[src/rtl/minmax_pkg.sv]
// rtl/minmax_pkg.sv - select constants and helper functions for minmax_buf
// Purpose: `High/`Low polarity selects, priority-key width, lowest-free-slot encoder.
// Ports: none (package).
// Optional feature macro used by the bundle: MINMAX_BUF_FLUSH_EN.
`ifndef High
`define High 1'b1
`endif
`ifndef Low
`define Low 1'b0
`endif

package minmax_pkg;

    localparam bit SEL_HIGH  = `High;
    localparam bit SEL_LOW   = `Low;
    // Widest slot vector the free-slot encoder handles; callers pad unused bits with 1.
    localparam int MAX_SLOTS = 64;

    // Key is {valid-flag, data}: one extra bit on top of the entry data.
    function automatic int key_width(input int data_w);
        return data_w + 1;
    endfunction

    // Index of the lowest clear bit; MAX_SLOTS when every bit is set.
    function automatic int lowest_free(input logic [MAX_SLOTS-1:0] valid_vec);
        int slot;
        slot = MAX_SLOTS;
        for (int i = MAX_SLOTS - 1; i >= 0; i--) begin
            if (!valid_vec[i]) begin
                slot = i;
            end
        end
        return slot;
    endfunction

endpackage

[src/rtl/sel_minmax.sv]
// rtl/sel_minmax.sv - combinational pick of the largest or smallest of IN packed values
// Purpose: scans IN values of width DATA, returns the extreme value and its index.
//   Direction is maximum when MINMAX_ equals ACT, minimum otherwise.
// Ports:
//   in       IN*DATA  packed values, element i at [i*DATA +: DATA]
//   out      DATA     winning value
//   out_idx  IW       index of the winning element (lowest index on ties)
module sel_minmax
    import minmax_pkg::*;
#(
    parameter bit MINMAX_ = SEL_HIGH,
    parameter int IN      = 8,
    parameter int DATA    = 9,
    parameter bit ACT     = SEL_HIGH,
    parameter int IW      = (IN > 1) ? $clog2(IN) : 1
) (
    input  logic [IN*DATA-1:0] in,
    output logic [DATA-1:0]    out,
    output logic [IW-1:0]      out_idx
);

    localparam bit PICK_MAX = (MINMAX_ == ACT);

    // Linear scan; strict compare keeps the earliest index on equal values.
    always_comb begin
        out     = in[DATA-1:0];
        out_idx = '0;
        for (int i = 1; i < IN; i++) begin
            if (PICK_MAX ? (in[i*DATA +: DATA] > out) : (in[i*DATA +: DATA] < out)) begin
                out     = in[i*DATA +: DATA];
                out_idx = IW'(i);
            end
        end
    end

endmodule

[src/rtl/minmax_buf.sv]
// rtl/minmax_buf.sv - DEPTH-slot buffer that always offers its largest (`High) or smallest (`Low) entry
// Purpose: pushes fill the lowest free slot; consumer pops the current extreme entry.
//   Optional flush port enabled by macro MINMAX_BUF_FLUSH_EN.
// Ports:
//   clk, reset          clock, synchronous active-high reset
//   in_valid/in_data    push request and data; in_ready = !full
//   out_valid/out_data  current extreme entry; out_idx = its slot; out_ready = pop
//   count, full, empty  occupancy
//   flush               (MINMAX_BUF_FLUSH_EN only) drop all entries
module minmax_buf
    import minmax_pkg::*;
#(
    parameter bit MINMAX_ = SEL_HIGH,
    parameter int DEPTH   = 8,
    parameter int DATA    = 8,
    parameter int IDX     = $clog2(DEPTH),
    parameter int CNT     = $clog2(DEPTH + 1)
) (
    input  logic            clk,
    input  logic            reset,
    input  logic            in_valid,
    input  logic [DATA-1:0] in_data,
    output logic            in_ready,
    output logic            out_valid,
    output logic [DATA-1:0] out_data,
    output logic [IDX-1:0]  out_idx,
    input  logic            out_ready,
`ifdef MINMAX_BUF_FLUSH_EN
    input  logic            flush,
`endif
    output logic [CNT-1:0]  count,
    output logic            full,
    output logic            empty
);

    localparam int KW = key_width(DATA);

    logic [DEPTH-1:0]     valid;
    logic [DATA-1:0]      data [DEPTH];
    logic [DEPTH*KW-1:0]  key_vec;
    logic [KW-1:0]        sel_key;
    logic                 key_msb_unused;
    logic [MAX_SLOTS-1:0] valid_pad;
    logic [IDX-1:0]       free_idx;
    logic                 push;
    logic                 pop;

    assign full      = (count == CNT'(DEPTH));
    assign empty     = (count == '0);
    assign in_ready  = !full;
    assign out_valid = !empty;
    assign push      = in_valid && in_ready;
    assign pop       = out_valid && out_ready;

    // Slots beyond DEPTH are presented as occupied so they are never chosen.
    always_comb begin
        valid_pad              = '1;
        valid_pad[DEPTH-1:0]   = valid;
    end
    assign free_idx = IDX'(lowest_free(valid_pad));

    // The flag bit makes invalid slots lose: 0 under max, 1 under min.
    always_comb begin
        key_vec = '0;
        for (int i = 0; i < DEPTH; i++) begin
            key_vec[i*KW +: KW] = MINMAX_ ? {valid[i], data[i]} : {~valid[i], data[i]};
        end
    end

    sel_minmax #(
        .MINMAX_ (MINMAX_),
        .IN      (DEPTH),
        .DATA    (KW),
        .ACT     (SEL_HIGH),
        .IW      (IDX)
    ) u_sel (
        .in      (key_vec),
        .out     (sel_key),
        .out_idx (out_idx)
    );

    assign out_data       = sel_key[DATA-1:0];
    assign key_msb_unused = sel_key[KW-1];

    // A popped slot is valid pre-edge, so it never collides with free_idx.
    always_ff @(posedge clk) begin
        if (reset) begin
            valid <= '0;
            count <= '0;
        end
`ifdef MINMAX_BUF_FLUSH_EN
        else if (flush) begin
            valid <= '0;
            count <= '0;
        end
`endif
        else begin
            if (pop) begin
                valid[out_idx] <= 1'b0;
            end
            if (push) begin
                valid[free_idx] <= 1'b1;
            end
            count <= count + CNT'(push) - CNT'(pop);
        end
    end

    // Entry data is not reset; a slot's contents matter only while it is valid.
    always_ff @(posedge clk) begin
        if (push) begin
            data[free_idx] <= in_data;
        end
    end

endmodule
[config.mk]
export PLATFORM = ihp-sg13g2
export DESIGN_NAME = minmax_buf
export DESIGN_NICKNAME = d
export VERILOG_FILES = /design/src/rtl/minmax_pkg.sv /design/src/rtl/sel_minmax.sv /design/src/rtl/minmax_buf.sv
export SDC_FILE = /design/constraint.sdc
export NUM_CORES = 1
export LEC_CHECK = 0
export ABC_AREA = 1
export BUFFER_PORTS_ARGS = -buffer_cell sg13g2_buf_2
export CAP_MARGIN = 20
export CORE_ASPECT_RATIO = 1.75
export CORE_UTILIZATION = 40
export CTS_CLUSTER_DIAMETER = 30
export CTS_CLUSTER_SIZE = 4
export DETAILED_ROUTE_END_ITERATION = 12
export PLACE_DENSITY_LB_ADDON = 0.12
export SETUP_SLACK_MARGIN = 0.5
export SYNTH_ARGS = -nofsm -noshare
export SYNTH_HDL_FRONTEND = slang
export SYNTH_SLANG_ARGS = --single-unit
[constraint.sdc]
create_clock -name clk -period 7.53 [get_ports clk]
set_clock_uncertainty 0.2 [all_clocks]
set_input_delay 0 -clock clk [delete_from_list [all_inputs] [get_ports clk]]
set_output_delay 0 -clock clk [all_outputs]
set_load 0.02 [all_outputs]
[ihp-sg13g2_excerpts/config.mk]
# Some lines of ihp-sg13g2/config.mk
# The design's config.mk overrides what is set with ?=.
export DONT_USE_CELLS += \
sg13g2_lgcp_1 \
sg13g2_sighold \
sg13g2_slgcp_1 \
sg13g2_dfrbp_2
export IO_PLACER_V ?= Metal2
export IO_PLACER_H ?= Metal3
export CORE_MARGIN ?= 17.5
export PLACE_DENSITY ?= 0.65
export MIN_ROUTING_LAYER    ?= Metal2
export MAX_ROUTING_LAYER    ?= Metal5
[ihp-sg13g2_excerpts/tech.lef]
# Some lines of ihp-sg13g2/lef/sg13g2_tech.lef
LAYER Metal2
  TYPE ROUTING ;
  DIRECTION VERTICAL ;
  PITCH 0.48 ;
  WIDTH 0.20 ;
END Metal2
LAYER Metal3
  TYPE ROUTING ;
  DIRECTION HORIZONTAL ;
  PITCH 0.42 ;
  WIDTH 0.20 ;
END Metal3
LAYER Metal4
  TYPE ROUTING ;
  DIRECTION VERTICAL ;
  PITCH 0.48 ;
  WIDTH 0.20 ;
END Metal4
LAYER Metal5
  TYPE ROUTING ;
  DIRECTION HORIZONTAL ;
  PITCH 0.42 ;
  WIDTH 0.20 ;
END Metal5
# Some lines of ihp-sg13g2/lef/sg13g2_stdcell.lef
SITE CoreSite
  CLASS CORE ;
  SIZE 0.48 BY 3.78 ;
END CoreSite
[ihp-sg13g2_excerpts/setRC.tcl]
# Some lines of ihp-sg13g2/setRC.tcl
# kohm/um and pF/um, for estimates until the routed wires are extracted.
set_layer_rc -layer Metal2 -resistance 2.53519E-03 -capacitance 1.69121E-04
set_layer_rc -layer Metal3 -resistance 1.54329E-03 -capacitance 1.82832E-04
set_layer_rc -layer Metal4 -resistance 6.31424E-04 -capacitance 1.66454E-04
set_layer_rc -layer Metal5 -resistance 6.84051E-04 -capacitance 8.57431E-05
set_wire_rc -signal -resistance 2.07259E-03 -capacitance 1.73072E-04
set_wire_rc -clock -resistance 2.48603E-03 -capacitance 1.44812E-04
[ihp-sg13g2_excerpts/cells.lib]
/* Excerpt of the cell library that the flow read, with its values unchanged. It holds, for a
   selection of cell families, the type with the most instances after synthesis (run 1). Some cells
   of the worst setup path after synthesis (run 1) are included. Delay tables are given for some
   arcs of that path, cut to the rows and columns near its slews and loads. Other cells, attributes
   and tables are omitted. */
/* ihp-sg13g2/lib/sg13g2_stdcell_typ_1p20V_25C.lib */
library (sg13g2_stdcell_typ_1p20V_25C) {
  delay_model : table_lookup;
  capacitive_load_unit (1,pf);
  leakage_power_unit : "1pW";
  time_unit : "1ns";
  voltage_unit : "1V";
  nom_temperature : 25;
  nom_voltage : 1.2;
  operating_conditions (sg13g2_stdcell_typ_1p20V_25C) {
    process : 1;
    temperature : 25;
    voltage : 1.2;
  }
  lu_table_template (TIMING_DELAY_7x7ds1) {
    variable_1 : input_net_transition;
    variable_2 : total_output_net_capacitance;
  }
  cell (sg13g2_a21oi_1) {
    area : 9.072;
    pin (Y) {
      direction : "output";
      function : "!((A1*A2)+B1)";
      timing () {
        related_pin : "A1";
        timing_sense : negative_unate;
        timing_type : combinational;
        cell_fall (TIMING_DELAY_7x7ds1) {
          index_1 ("0.0186, 0.0966");
          index_2 ("0.001, 0.0234, 0.039");
          values ( \
            "0.0394872, 0.134277, 0.198303", \
            "0.0686326, 0.176287, 0.240891" \
          );
        }
      }
    }
    pin (A1) {
      direction : "input";
      capacitance : 0.00301392;
    }
    pin (A2) {
      direction : "input";
      capacitance : 0.00304949;
    }
    pin (B1) {
      direction : "input";
      capacitance : 0.00287829;
    }
  }
  cell (sg13g2_inv_1) {
    area : 5.4432;
    cell_leakage_power : 63.0032;
    pin (Y) {
      direction : "output";
      function : "!(A)";
    }
    pin (A) {
      direction : "input";
      capacitance : 0.00286745;
    }
  }
  cell (sg13g2_inv_4) {
    area : 10.8864;
    pin (Y) {
      direction : "output";
      function : "!(A)";
      timing () {
        related_pin : "A";
        timing_sense : negative_unate;
        timing_type : combinational;
        cell_fall (TIMING_DELAY_7x7ds1) {
          index_1 ("0.0186, 0.0966");
          index_2 ("0.001, 0.0936, 0.156");
          values ( \
            "0.0162646, 0.0721143, 0.106943", \
            "0.0319803, 0.117677, 0.155566" \
          );
        }
      }
    }
    pin (A) {
      direction : "input";
      capacitance : 0.0112211;
    }
  }
  cell (sg13g2_nand2_1) {
    area : 7.2576;
    cell_leakage_power : 81.2456;
    pin (Y) {
      direction : "output";
      function : "!(A*B)";
    }
    pin (A) {
      direction : "input";
      capacitance : 0.00288593;
    }
    pin (B) {
      direction : "input";
      capacitance : 0.00297812;
    }
  }
  cell (sg13g2_nand2_2) {
    area : 10.8864;
    pin (Y) {
      direction : "output";
      function : "!(A*B)";
      timing () {
        related_pin : "A";
        timing_sense : negative_unate;
        timing_type : combinational;
        cell_fall (TIMING_DELAY_7x7ds1) {
          index_1 ("0.0186, 0.0966");
          index_2 ("0.001, 0.0468");
          values ( \
            "0.027759, 0.128487", \
            "0.0486642, 0.169885" \
          );
        }
      }
    }
    pin (A) {
      direction : "input";
      capacitance : 0.00559162;
    }
    pin (B) {
      direction : "input";
      capacitance : 0.00571313;
    }
  }
  cell (sg13g2_nor2_1) {
    area : 7.2576;
    cell_leakage_power : 82.9235;
    pin (Y) {
      direction : "output";
      function : "!(A+B)";
    }
    pin (A) {
      direction : "input";
      capacitance : 0.00304068;
    }
    pin (B) {
      direction : "input";
      capacitance : 0.00291906;
    }
  }
  cell (sg13g2_nor2_2) {
    area : 10.8864;
    pin (Y) {
      direction : "output";
      function : "!(A+B)";
      timing () {
        related_pin : "A";
        timing_sense : negative_unate;
        timing_type : combinational;
        cell_fall (TIMING_DELAY_7x7ds1) {
          index_1 ("0.0186, 0.0966");
          index_2 ("0.001, 0.0234");
          values ( \
            "0.0236448, 0.0508169", \
            "0.0488899, 0.091966" \
          );
        }
      }
    }
    pin (A) {
      direction : "input";
      capacitance : 0.00580332;
    }
    pin (B) {
      direction : "input";
      capacitance : 0.00560432;
    }
  }
  cell (sg13g2_o21ai_1) {
    area : 9.072;
    cell_leakage_power : 126.64;
    pin (Y) {
      direction : "output";
      function : "!((A1+A2)*B1)";
    }
    pin (A1) {
      direction : "input";
      capacitance : 0.00337155;
    }
    pin (A2) {
      direction : "input";
      capacitance : 0.0033406;
    }
    pin (B1) {
      direction : "input";
      capacitance : 0.00320963;
    }
  }
}
**Word-level counts from Yosys, hierarchy flattened**

Memories as Yosys holds them, arrays and structs flattened.
Cells that the tools add are included.

- Logic and storage cells: 58
- Memories kept: 1
- Register bits: 12
- Output and inout bits: 19
- Input port bits: 12
- Memory bits (read-only): 0
- RAM bits: 64
- Bits in latches: 0

- Add/sub/neg operators: 2
- Equality and inequality tests: 1
- Multiplexer cells: 31
- Shift operators: 0
- Multiply operators: 0
- Divide/modulo/power cells: 0
- Bitwise operators: 3
- Reduce and logical (&&, ||, !) cells: 7
- $lt $le $gt $ge: 11

Memories:

| name | depth | bits a word | rd ports | clocked after memory_dff | wr ports | RTL line | source |
|---|---|---|---|---|---|---|---|
| data | 8 | 8 | 8 | 0 | 1 | minmax_buf.sv:39 | `logic [DATA-1:0] data [DEPTH];` |

Operators by type and width:

| cell | number |
|---|---|
| greater-than comparator 9 bit | 7 |
| 2-to-1 mux 9 bit | 6 |
| 2-to-1 mux 3 bit | 12 |
| 2-to-1 mux 8 bit | 4 |
| bitwise AND 8 bit | 1 |
| < comparator 3 x 4 -> 1 bit (second input constant) | 2 |
| inverter 8 bit | 1 |
| bitwise OR 8 bit | 1 |
| demux 1 bit (select 3 bit) | 2 |
| greater-or-equal comparator 3 x 1 -> 1 bit (second input constant) | 2 |
| 2-to-1 mux 1 bit | 5 |
| adder 4 x 1 -> 4 bit | 1 |
| equality test 4 bit (second input constant) | 1 |
| logical AND 1 bit | 4 |
| zero test 4 bit | 1 |
| 2-to-1 mux 2 bit | 2 |
| subtractor 4 x 1 -> 4 bit | 1 |
| zero test 1 bit | 2 |

**Longest topological paths before layout**

Gate-level depths: netlist (run 1).
An unclocked memory read counts as a cell.

- Word-level depth: 25
- Gate-level depth with buffers: 93

**Modules after synthesis**

From an unflattened synthesis (run 1), not the netlist that was laid out.

- Cells, all modules: 888
- Area, all modules: 10,568.6 um2

Modules (own cells, without submodules):

| module | sequential area each (um2) | cells an instance | area each (um2) | times used |
|---|---|---|---|---|
| minmax_buf | 3,723.1 | 320 | 5,869.6 | 1 |
| sel_minmax | 0.0 | 568 | 4,699.0 | 1 |

**Worst setup path after synthesis (run 1)**

No wires, ideal clock.

- Path type: register to register
- From: mem data[1][2]
- To: reg valid[1]
- Library setup time: 0.127 ns
- Clock period less this slack: 5.774 ns
- Path buffers: 7
- Cell stages (with the launch flop): 72
- Required time: 7.203 ns
- Slack: 1.756 ns
- Data arrival time: 5.447 ns
- Cells stage by stage: dfrbpq_1 inv_4 nor2_1 nor2_2 nand2_1 nand2_1 nand2_1 nand2_1 nand2_1 nand2_2 nand2_2 nand2_2 buf_8 o21ai_1 nand2b_1 nand2b_1 nor3_2 nand4_1 [... 36 more ...] nor4_2 nand2_2 nand2_2 buf_8 nor2_1 a21o_1 a22oi_1 nand2_1 nand2_1 nand2_1 nand2_1 nand2_1 nand2_2 nand3_1 nor2b_2 nand2_1 nand2_1 a21oi_1

RTL lines:

| item | RTL line | source |
|---|---|---|
| from (decl) | minmax_buf.sv:39 |  |
| to (signal assigned) | minmax_buf.sv:88 | `valid <= '0;` |
| to (signal, indexed assignment) | minmax_buf.sv:99 | `valid[out_idx] <= 1'b0;` |
| to (signal, indexed assignment) | minmax_buf.sv:102 | `valid[free_idx] <= 1'b1;` |
| to (decl) | minmax_buf.sv:38 | `logic [DEPTH-1:0] valid;` |

**The excerpt's cells in the synthesized netlist (run 1)**

Instances and area:

| cell | number | total area (um2) |
|---|---|---|
| nand2_1 | 246 | 1,785.4 |
| o21ai_1 | 101 | 916.3 |
| inv_1 | 100 | 544.3 |
| nor2_1 | 77 | 558.8 |
| nand2_2 | 36 | 391.9 |
| a21oi_1 | 26 | 235.9 |
| nor2_2 | 6 | 65.3 |
| inv_4 | 2 | 21.8 |
| types not in the excerpt (26) | 245 | 5,513.7 |
| total | 839 | 10,033.4 |

**Worst setup path after synthesis (run 1), arc by arc**

No wires, ideal clock.

- Path type: register to register
- Clock arrival at the launching flip-flop: 0.0000 ns

Arc by arc:

| cell | timing arc | edge in and out | slew at the input (ns) | fanout | load capacitance (pF) | arc delay (ns) | arrival at the output (ns) |
|---|---|---|---|---|---|---|---|
| dfrbpq_1 | CLK to Q | rise to rise | 0.0000 | 2 | 0.0145 | 0.1866 | 0.1866 |
| inv_4 | A to Y | rise to fall | 0.0690 | 3 | 0.0092 | 0.0331 | 0.2198 |
| nor2_1 | B to Y | fall to rise | 0.0218 | 1 | 0.0058 | 0.0646 | 0.2844 |
| nor2_2 | A to Y | rise to fall | 0.0680 | 2 | 0.0053 | 0.0468 | 0.3312 |
| nand2_1 | A to Y | fall to rise | 0.0290 | 1 | 0.0029 | 0.0313 | 0.3625 |
| nand2_1 | A to Y | rise to fall | 0.0283 | 1 | 0.0028 | 0.0409 | 0.4034 |
| nand2_1 | A to Y | fall to rise | 0.0366 | 1 | 0.0029 | 0.0335 | 0.4369 |
| nand2_1 | A to Y | rise to fall | 0.0337 | 1 | 0.0028 | 0.0426 | 0.4795 |
| nand2_1 | A to Y | fall to rise | 0.0360 | 1 | 0.0057 | 0.0418 | 0.5213 |
| nand2_2 | A to Y | rise to fall | 0.0450 | 1 | 0.0055 | 0.0454 | 0.5667 |
| nand2_2 | A to Y | fall to rise | 0.0400 | 6 | 0.0203 | 0.0562 | 0.6229 |
| nand2_2 | A to Y | rise to fall | 0.0593 | 5 | 0.0198 | 0.0844 | 0.7073 |
| [... 48 more ...] | -- | -- | -- | -- | -- | -- | -- |
| a22oi_1 | B2 to Y | fall to rise | 0.0356 | 1 | 0.0031 | 0.0675 | 4.7253 |
| nand2_1 | B to Y | rise to fall | 0.0687 | 1 | 0.0028 | 0.0592 | 4.7845 |
| nand2_1 | A to Y | fall to rise | 0.0343 | 1 | 0.0029 | 0.0328 | 4.8173 |
| nand2_1 | A to Y | rise to fall | 0.0281 | 1 | 0.0028 | 0.0408 | 4.8581 |
| nand2_1 | A to Y | fall to rise | 0.0327 | 1 | 0.0029 | 0.0324 | 4.8905 |
| nand2_1 | A to Y | rise to fall | 0.0352 | 1 | 0.0055 | 0.0547 | 4.9452 |
| nand2_2 | A to Y | fall to rise | 0.0482 | 4 | 0.0230 | 0.0637 | 5.0089 |
| nand3_1 | A to Y | rise to fall | 0.0657 | 2 | 0.0255 | 0.2151 | 5.2240 |
| nor2b_2 | A to Y | fall to rise | 0.2290 | 2 | 0.0059 | 0.0869 | 5.3109 |
| nand2_1 | A to Y | rise to fall | 0.0747 | 1 | 0.0028 | 0.0554 | 5.3663 |
| nand2_1 | A to Y | fall to rise | 0.0395 | 1 | 0.0030 | 0.0345 | 5.4008 |
| a21oi_1 | A1 to Y | rise to fall | 0.0325 | 1 | 0.0014 | 0.0465 | 5.4474 |

- Data arrival time: 5.4474 ns
- Required time: 7.2033 ns
- Slack: 1.7559 ns

==> results of run 1 <==
## worst max-delay path, delay by kind of cell (launching register included)
family,cells,cell delay [ns]
buffers and inverters,40,3.03
AO/OA/AOI/OAI,10,1.11
AND/OR/NAND/NOR,29,2.07
flip-flops,1,0.20
## layer usage
| metal | GRT usage | vias up |
|---|---|---|
| Metal5 | 0 | - |
| Metal1 | - | 3131 |
| Metal4 | 0.00182 | 0 |
| Metal2 | 0.250 | 2687 |
| Metal3 | 0.0993 | 179 |
## metrics by stage
stage	instances	worst slack (ns)	hold slack [ns]
6_report	1077	0.567	0.0347
5_1_grt	1077	0.0811	0.00888
4_1_cts	1034	0.538	0.000336
3_5_place_dp	958	0.306	-0.0278
3_3_place_gp	958	0.366	-0.0316
2_1_floorplan	914	1.76	-0.141
## sequential cells by signal (all words and copies together) (netlist names)
register and count:
valid 8, count 4, data 64
## kinds of logic (layout without fill, tap and decap cells)
| kind of cell | count (synthesis) | in the layout | share of synthesized area |
|---|---|---|---|
| simple gates | 484 | 484 | 0.395 |
| compound gates | 142 | 142 | 0.134 |
| buf+inv | 128 | 291 | 0.0873 |
| flops | 76 | 76 | 0.371 |
| xor+xnor | 8 | 8 | 0.0116 |
| other cells | 1 | 76 | 0.000723 |
## placed cells by master, fill, tap and decap left out, types with 2 or more instances in the layout
master,Yosys,routed
buf_4,0,2
dlygate4sd3_1,0,12
inv_1,100,99
nand2_2,36,70
nand2b_1,14,14
nand3_1,57,57
a21oi_1,26,23
nand4_1,5,5
nor2_1,77,68
dfrbpq_2,0,10
dfrbpq_1,76,66
buf_16,0,17
nor4_1,2,2
inv_2,5,9
buf_2,4,43
nand3b_1,4,4
nor2b_1,15,15
o21ai_1,101,101
xor2_1,2,2
a22oi_1,7,7
buf_8,7,10
and2_1,3,3
nand2b_2,2,2
xnor2_1,6,6
inv_4,2,3
buf_1,10,96
nor2_2,6,15
nor3_2,4,6
tiehi,1,76
a221oi_1,3,3
nor3_1,9,7
nand2_1,246,212
a21oi_2,4,7
## final cells by class
| class | count | area [sq um] | area share |
|---|---|---|---|
| multi-input cells | 634 | 5610 | 0.436 |
| flip-flops and latches | 76 | 3740 | 0.291 |
| repair buffers | 163 | 1570 | 0.122 |
| clock buffers | 17 | 749 | 0.0583 |
| inverters | 107 | 615 | 0.0478 |
| tie cells | 76 | 552 | 0.0429 |
| clock inverters | 4 | 21.8 | 0.00169 |
## how the worst max path moves through the flow
stage | from | end | slack [ns] | depth (start not counted)
floorplan | data[1][2] | valid[1] | 1.76 | 71
global placement | data[1][0] | valid[0] | 0.37 | 78
detailed placement | data[1][0] | out_data[4] | 0.31 | 76
CTS | data[1][0] | out_data[4] | 0.54 | 83
global route | data[1][6] | out_data[4] | 0.08 | 80
finish | data[1][6] | out_data[5] | 0.57 | 79
## what timing repair did
item / in CTS / in global routing
pin swaps: 15 / 51
setup endpoints to repair: 19 / 19
setup buffers: 42 / 43
gates resized for setup: 8 / 92
hold endpoints to repair: 59 / 0
hold buffers: 13 / 0
==> qor.csv, run 1 <==
stage,metric,value,unit
routing,DRT Pass-1 Iters,7,
floorplan,core area,0.0247,sq mm
layout,share of cells above drive strength 1,0.182,
setup_path,crit path kind,register to output port,
setup_path,slowest CP cell,dfrbpq_2,
yosys,Syn Inst Count,839,
layout,"Core Util, Final",0.520,
global_routing,GR Util All Layers,0.0831,
worst_hold_path,Worst Hold Launch,reset,
timing,Tightest Pin Transition,0.381,ns
yosys,Mapped Area,0.0100,sq mm
setup_path,reg-to-reg startpoint,data[1][6],
layout,Layout Nets,1087,
placed_design,"Cell Area, Placed",0.0108,sq mm
yosys,register bit total from synthesis,76,
routing,vias per cell,5.57,
routing,Metal2 wire length,14500,um
yosys,top post-synthesis cells by area,"dfrbpq_1, nand2_1, o21ai_1",
yosys,top_reg_cell synth,dfrbpq_1,
cts,Clock Tree Root,buf_8,
layout,post-route cell area,0.0129,sq mm
global_routing,vias in the first global route,5315,
timing,setup TNS,0,ns
layout,Ant. Diodes,0,
yosys,Synth cell types,34,
cts,CTS tree,done,
setup_path,worst reg2reg path depth,81,
routing,Residual DRC,0,
worst_hold_path,Worst Hold Endpoint,count[3],
floorplan,TAP cells,0,
setup_path,crit path max fanout,8,
setup_path,Worst Setup Start Kind,register,
job,max cap viols,0,
global_routing,gr ovfl total,0,
run_status,status,"complete, but fails checks",
worst_hold_path,hold depth,3,
timing,Setup Viol. Count Final,0,
routing,Metal3 WL,7730,um
floorplan,Die Area,0.0378,sq mm
yosys,leading area contributor after synthesis,dfrbpq_1,
routing,Iteration-0 DRC Markers,421,
setup_path,Worst path most repeated cell,buf_1,
setup_path,Worst R2R End,valid[0],
cts,clock slew at reported path FFs,0.03,ns
floorplan,die height,245,um
timing,Slew HR,0.848,
floorplan,die width,155,um
routing,routed wl Metal4,1240,um
timing,Max Slew Vio Count,0,
cts,H-tree levels,4,
yosys,Mean Syn Cell Area,12.0,sq um
yosys,most frequent cell after synthesis,nand2_1,
yosys,Ys Warns,1,
routing,number of routed nets with antenna violations,0,
floorplan,Initial Util,0.405,
global_routing,first-pass GRT wire length,34500,um
global_routing,initial antenna violation count,0,
routing,Routed WL per cell,21.8,um
timing,minimum clock period,6.96,ns
floorplan,Rows,55,
cts,Num CTS Buffers,17,
placed_design,IO buf count,30,
routing,final WL,23500,um
setup_path,"Req. time, crit path",7.33,ns
routing,routed via count,5997,
setup_path,crit-path max cell delay,0.20,ns
timing,fin crit share,0.925,
timing,final hold vios,0,
layout,area delta synth->final,28.2,%
placed_design,Routability Congestion,0.456,
setup_path,Setup crit end kind,output port,
global_routing,largest net degree at the start of global routing,17,
cts,Skew-Pair Late Insertion Delay,0.30,ns
timing,RSZ-0062 raised after global routing,yes,
routing,top layer in use,Metal4,
setup_path,Arrival @ worst endpoint,6.76,ns
yosys,Synth top area share,0.371,
placed_design,dpl hpwl,17500,um
timing,max-fanout violation count,1,
layout,# fillers,1530,
setup_path,reg2reg setup slack,0.66,ns
run_status,failing checks,fanout limit,
timing,Achievable Freq,0.144,GHz
floorplan,Top-Level Pins,31,
yosys,sequential area share after synthesis,0.371,
worst_hold_path,worst min-delay path category,input pin to register,
yosys,Post-synth top cells,"nand2_1, o21ai_1, inv_1",
cts,Bufs on Longest Clock Path,2,
cts,Sink Count,76,
Power of run 1 is not shown: default switching activity piles up to over one toggle a cycle in this logic, so the estimate is an artifact.
==> inputs of run 2 (changes only) <==
- ABC_AREA: 1 -> unset
==> run 2 against run 1 <==
Fmax rose by 5.1%. Final cell count rose by 1.2%. First-iteration DRC count rose by 48%. Count of clock-buffer cells in the layout did not move. The run still ends with fanout limit unresolved. Global-route usage rose by 1.3 points. Critical endpoint is now out_data[7].
==> qor.csv, run 2 <==
stage,metric,value,unit
run_status,status,"complete, but fails checks",
run_status,failing checks,fanout limit,
setup_path,Worst path most repeated cell,a221oi_1,
yosys,top_reg_cell synth,dfrbpq_1,
yosys,Mapped Area,0.0127,sq mm
setup_path,Setup crit end kind,output port,
timing,Max Slew Vio Count,0,
routing,routed via count,7239,
setup_path,"Req. time, crit path",7.33,ns
routing,routed wl Metal4,2950,um
setup_path,Arrival @ worst endpoint,6.42,ns
layout,"leading cell type in the layout, fill and taps excluded",nand2_1,
timing,Tightest Pin Transition,0.750,ns
yosys,area fraction in compound gates after synthesis,0.183,
yosys,Synth top area share,0.292,
cts,Clock Tree Root,buf_8,
layout,Largest Register,data,
floorplan,Initial Util,0.404,
power,Cell Pwr Density,172,mW/mm^2
setup_path,slowest CP cell,or3_2,
yosys,mux cell area share after synthesis,0.127,
placed_design,dpl ws,0.142,ns
routing,final WL,32000,um
setup_path,crit-path max cell delay,0.25,ns
cts,Bufs on Longest Clock Path,2,
timing,fin crit share,0.879,
yosys,register bit total from synthesis,76,
floorplan,Top-Level Pins,31,
worst_hold_path,worst min-delay path category,input pin to register,
layout,"Core Util, Final",0.451,
timing,minimum clock period,6.62,ns
worst_hold_path,hold depth,3,
layout,area delta synth->final,11.5,%
routing,number of routed nets with antenna violations,0,
routing,DRT Pass-1 Iters,5,
timing,fin worst setup slack,0.908,ns
job,max cap viols,0,
yosys,Syn Inst Count,969,
yosys,Simple-Gate Fraction of Synth Area,0.258,
timing,Slew HR,0.701,
global_routing,initial antenna violation count,0,
timing,Achievable Freq,0.151,GHz
layout,Ant. Diodes,0,
floorplan,core area,0.0315,sq mm
floorplan,Rows,62,
layout,Regs by FF count,"data: 64 flops, valid: 8 flops, count: 4 flops",
routing,top layer in use,Metal5,
global_routing,GR Util All Layers,0.0956,
floorplan,Die Area,0.0460,sq mm
setup_path,worst reg2reg path depth,41,
power,Leak,1130,nW
yosys,Ys Warns,1,
yosys,Synth cell types,37,
layout,highest-count cells in the layout ignoring fill and taps,"nand2_1, o21ai_1, mux2_1, nor2_1, tiehi",
layout,flip-flop count of the largest register after layout,64,
yosys,XOR/XNOR Fraction of Synth Area,0.0296,
global_routing,largest net degree at the start of global routing,17,
cts,H-tree levels,4,
routing,Iteration-0 DRC Markers,621,
timing,final hold vios,0,
yosys,most frequent cell after synthesis,nand2_1,
cts,Skew-Pair Late Insertion Delay,0.30,ns
timing,RSZ-0062 raised after global routing,no,
yosys,Mean Syn Cell Area,13.1,sq um
global_routing,vias in the first global route,6518,
yosys,top post-synthesis cells by area,"dfrbpq_1, mux2_1, o21ai_1",
routing,Residual DRC,0,
yosys,leading area contributor after synthesis,dfrbpq_1,
setup_path,crit path kind,register to output port,
yosys,largest family of logic cells by synthesized area,simple AND/OR/NAND/NOR gates,
placed_design,Routability Congestion,0.520,
power,maximum vdd ir drop,1.97,mV
routing,Routed WL per cell,29.4,um
cts,Sink Count,76,
yosys,Post-synth top cells,"nand2_1, o21ai_1, mux2_1",
layout,Layout Nets,1100,
cts,clock slew at reported path FFs,0.03,ns
routing,Metal3 WL,10300,um
global_routing,gr ovfl total,0,
floorplan,TAP cells,0,
routing,vias per cell,6.64,
layout,share of cells above drive strength 1,0.0835,
timing,setup TNS,0,ns
setup_path,Worst Setup Start Kind,register,
routing,Metal2 wire length,18800,um
timing,max-fanout violation count,1,
timing,Setup Viol. Count Final,0,
setup_path,crit path max fanout,8,
cts,CTS tree,done,
floorplan,die width,170,um
cts,Num CTS Buffers,17,
placed_design,IO buf count,30,
yosys,sequential area share after synthesis,0.292,
global_routing,first-pass GRT wire length,47800,um
placed_design,dpl hpwl,25700,um
floorplan,die height,271,um
==> run 2: cell types whose count changed after synthesis, moves of 25 or more <==
| cell | before | now |
|---|---|---|
| a221oi_1 | 3 | 28 |
| a21oi_1 | 26 | 55 |
| nand3_1 | 57 | 18 |
| mux2_1 | 0 | 86 |
| buf_1 | 10 | 62 |
| nand2_1 | 246 | 126 |
| nand2_2 | 36 | 0 |
| inv_1 | 100 | 69 |
==> run 2: power breakdown <==
group | switching [mW] | internal [mW] | total, mW
Sequential | 0.0428 | 0.584 | 0.627
Clock | 0.142 | 0.319 | 0.463
Combinational | 0.732 | 0.613 | 1.35
==> run 2: metrics by stage <==
stage          area, sq um  cells  total power [mW]  hold slack [ns]
4_1_cts              14000   1073              2.38           0.0548
3_5_place_dp         12900   1032              1.88           0.0160
5_1_grt              14200   1090              2.58           0.0701
3_3_place_gp         12900   1032              1.88          0.00551
2_1_floorplan        13300   1044              1.69          -0.0215
6_report             14200   1090              2.43           0.0704
==> run 2: final cells by class <==
cell class	count	area, sq um
flip-flops and latches	76	3730
tie cells	76	552
fillers	2019	17300
repair buffers	119	1110
clock buffers	17	749
clock inverters	4	21.8
inverters	69	377
multi-input cells	729	7650
==> run 2: final timing paths <==
path | from | end | slack, ns
worst max-delay path | data[0][2] | out_data[7] | 0.91
worst max register to register | data[0][2] | valid[4] | 1.03
worst min register to register | data[4][5] | data[4][5] | 0.15
worst min-delay path | reset | count[0] | 0.07
==> run 2: what timing repair did <==
action	CTS	global route
resized for setup	13	18
pin swaps	4	18
hold buffers	14	0
endpoints found under the hold margin	76	0
setup buffers	6	17
endpoints found under the setup margin	18	18
==> run 2: routing by layer <==
layer	GRT usage	vias up
Metal1	-	3551
Metal2	0.288	3342
Metal3	0.108	340
Metal4	0.00733	6
Metal5	0	-
==> run 2: critical path: cells and delay by family (launching register included) <==
| family | cells | cell delay, ns |
|---|---|---|
| AO/OA/AOI/OAI | 13 | 2.00 |
| AND/OR/NAND/NOR | 11 | 1.67 |
| flip-flops | 1 | 0.21 |
| buffers and inverters | 12 | 1.38 |
| multiplexers | 5 | 0.85 |
==> run 2: logic make-up (layout without fill, tap and decap cells) <==
kind of cell	after synthesis	count (layout)
AO/OA/AOI/OAI	229	229
XOR/XNOR	26	26
buffers and inverters	163	209
flip-flops	76	76
multiplexers	89	89
other	1	76
AND/OR/NAND/NOR	385	385
Power figures use the tool's default switching activity.
==> inputs of run 3 (changes only) <==
- clock period: 7.53 -> 8.3 ns (I/O delays scaled with it)
==> run 3 against run 2 <==
The flow still finishes with violations (fanout limit). Core utilization decreased by 0.66 points. Final cell count decreased by 1.4%. Design area decreased by 1.5%. Sequential cell count unchanged. Register-to-register slack improved by 0.35 ns. Non-clock buffer count decreased by 15. Count of clock-buffer cells in the layout unchanged. Combinational power decreased by 14%. Critical path type unchanged. Critical endpoint is now out_data[6].
==> qor.csv, run 3 (same netlist as run 2, synthesis figures left out) <==
stage,metric,value,unit
placed_design,dpl ws,0.418,ns
cts,clock slew at reported path FFs,0.03,ns
placed_design,dpl hpwl,25800,um
floorplan,Rows,62,
setup_path,slowest CP cell,or3_2,
cts,Bufs on Longest Clock Path,2,
layout,share of cells above drive strength 1,0.0614,
timing,fin crit share,0.880,
power,Leak,1140,nW
layout,Largest Register,data,
setup_path,Arrival @ worst endpoint,7.10,ns
setup_path,crit path max fanout,8,
floorplan,Top-Level Pins,31,
layout,highest-count cells in the layout ignoring fill and taps,"nand2_1, o21ai_1, mux2_1, nor2_1",
setup_path,"Largest delay share family, worst path",simple AND/OR/NAND/NOR gates,
floorplan,TAP cells,0,
timing,max-fanout violation count,1,
layout,area delta synth->final,9.85,%
power,switching share of power,0.380,
routing,Iteration-0 DRC Markers,662,
cts,Sink Count,76,
timing,Slew HR,0.806,
setup_path,Setup crit end kind,output port,
power,Net Sw Power,819,uW
floorplan,Initial Util,0.404,
layout,"Core Util, Final",0.444,
setup_path,Worst Setup Start Kind,register,
global_routing,initial antenna violation count,0,
worst_hold_path,hold depth,3,
power,Final Power,2.16,mW
routing,Routed WL per cell,29.8,um
floorplan,die width,170,um
timing,setup TNS,0,ns
setup_path,Worst path most repeated cell,a221oi_1,
power,Sequential Power Share,0.265,
power,Cell Pwr Density,154,mW/mm^2
layout,Regs by FF count,"data: 64 flops, valid: 8 flops, count: 4 flops",
floorplan,core area,0.0315,sq mm
global_routing,GR Util All Layers,0.0945,
cts,Clock Tree Root,buf_8,
timing,minimum clock period,7.30,ns
timing,Achievable Freq,0.137,GHz
setup_path,reg2reg setup slack,1.38,ns
routing,DRT Pass-1 Iters,5,
routing,number of routed nets with antenna violations,0,
global_routing,first-pass GRT wire length,47000,um
setup_path,crit-path max cell delay,0.29,ns
floorplan,die height,271,um
layout,"leading cell type in the layout, fill and taps excluded",nand2_1,
cts,H-tree levels,4,
timing,Setup Viol. Count Final,0,
job,max cap viols,0,
timing,Tightest Pin Transition,0.486,ns
power,maximum vdd ir drop,1.65,mV
run_status,failing checks,fanout limit,
timing,fin worst setup slack,0.999,ns
setup_path,worst reg2reg path depth,38,
cts,Num CTS Buffers,17,
global_routing,vias in the first global route,6414,
power,clock network fraction of total power,0.196,
worst_hold_path,Worst Hold Endpoint,count[0],
setup_path,reg-to-reg startpoint,data[0][4],
layout,final non-filler cell total,1075,
cts,Skew-Pair Late Insertion Delay,0.30,ns
placed_design,Inst Count DP,1029,
worst_hold_path,Worst Hold Launch,reset,
floorplan,Die Area,0.0460,sq mm
routing,routed via count,7237,
power,combinational group share of total power,0.539,
layout,Layout Nets,1085,
setup_path,"Req. time, crit path",8.10,ns
layout,Ant. Diodes,0,
setup_path,Worst R2R End,valid[2],
power,Internal,1.34,mW
cts,CTS tree,done,
routing,final WL,32000,um
worst_hold_path,worst min-delay path category,input pin to register,
timing,RSZ-0062 raised after global routing,no,
layout,flip-flop count of the largest register after layout,64,
global_routing,largest net degree at the start of global routing,17,
placed_design,Routability Congestion,0.490,
routing,Residual DRC,0,
timing,final hold vios,0,
setup_path,crit path kind,register to output port,
timing,Max Slew Vio Count,0,
placed_design,IO buf count,30,
run_status,status,"complete, but fails checks",
global_routing,gr ovfl total,0,
setup_path,Buf/Inv on CP,12,
routing,vias per cell,6.73,
-- run 3: cell types whose count changed in the layout (fill, tap and decap cells not counted), sizes merged --
cell	before	now
buf	122	108
dlygate4sd3	14	13
-- run 3: worst max path at each step --
stage	startpoint	to	slack, ns	cells after the start
final	data[0][4]	out_data[6]	1.0	40
after global placement	data[1][7]	out_data[5]	0.57	38
after floorplan	data[0][4]	valid[5]	2.44	43
after CTS	data[0][4]	out_data[6]	0.71	37
after global routing	data[1][7]	out_data[6]	0.50	41
after detailed placement	data[0][4]	out_data[6]	0.42	37
-- run 3: power groups by stage --
stage,Clock [mW],Sequential [mW],Combinational [mW]
final,0.422,0.571,1.16
after global placement,0,0.574,1.13
after CTS,0.432,0.570,1.14
after detailed placement,0,0.574,1.12
after floorplan,0,0.543,0.993
after global routing,0.446,0.575,1.27
-- run 3: layout make-up --
cell class / count / area [sq um]
inverters: 69 / 376
tie cells: 76 / 552
repair buffers: 104 / 949
fillers: 2059 / 17500
multi-input cells: 729 / 7620
clock inverters: 4 / 21.8
clock buffers: 17 / 749
flip-flops and latches: 76 / 3720
-- run 3: metal layers --
| metal | GRT usage | wire length [um] | vias up |
|---|---|---|---|
| Metal1 | - | - | 3521 |
| Metal2 | 0.283 | 18800 | 3403 |
| Metal5 | 0 | 7 | - |
| Metal3 | 0.108 | 10400 | 311 |
| Metal4 | 0.00762 | 2870 | 2 |
-- run 3: through the flow --
stage,area [sq um],hold WS [ns]
global placement,12900,0.00916
floorplan,13300,-0.0215
CTS,13900,0.0598
global route,14000,0.0651
finish,14000,0.0743
detailed placement,12900,0.0113
-- run 3: repair_timing --
action	in CTS	in global routing
gates resized for setup	0	5
endpoints found under the setup margin	11	11
hold endpoints to repair	76	0
pin swaps	3	5
setup buffers	4	8
hold buffers	13	0
-- run 3: worst reg2reg max path, delay by kind of cell (launching register included) --
kind                   cells  stage delay (ns)
AO/OA/AOI/OAI             12             1.87
flip-flops                 1             0.27
AND/OR/NAND/NOR           11             2.08
buffers and inverters     10             1.33
multiplexers               5             1.01
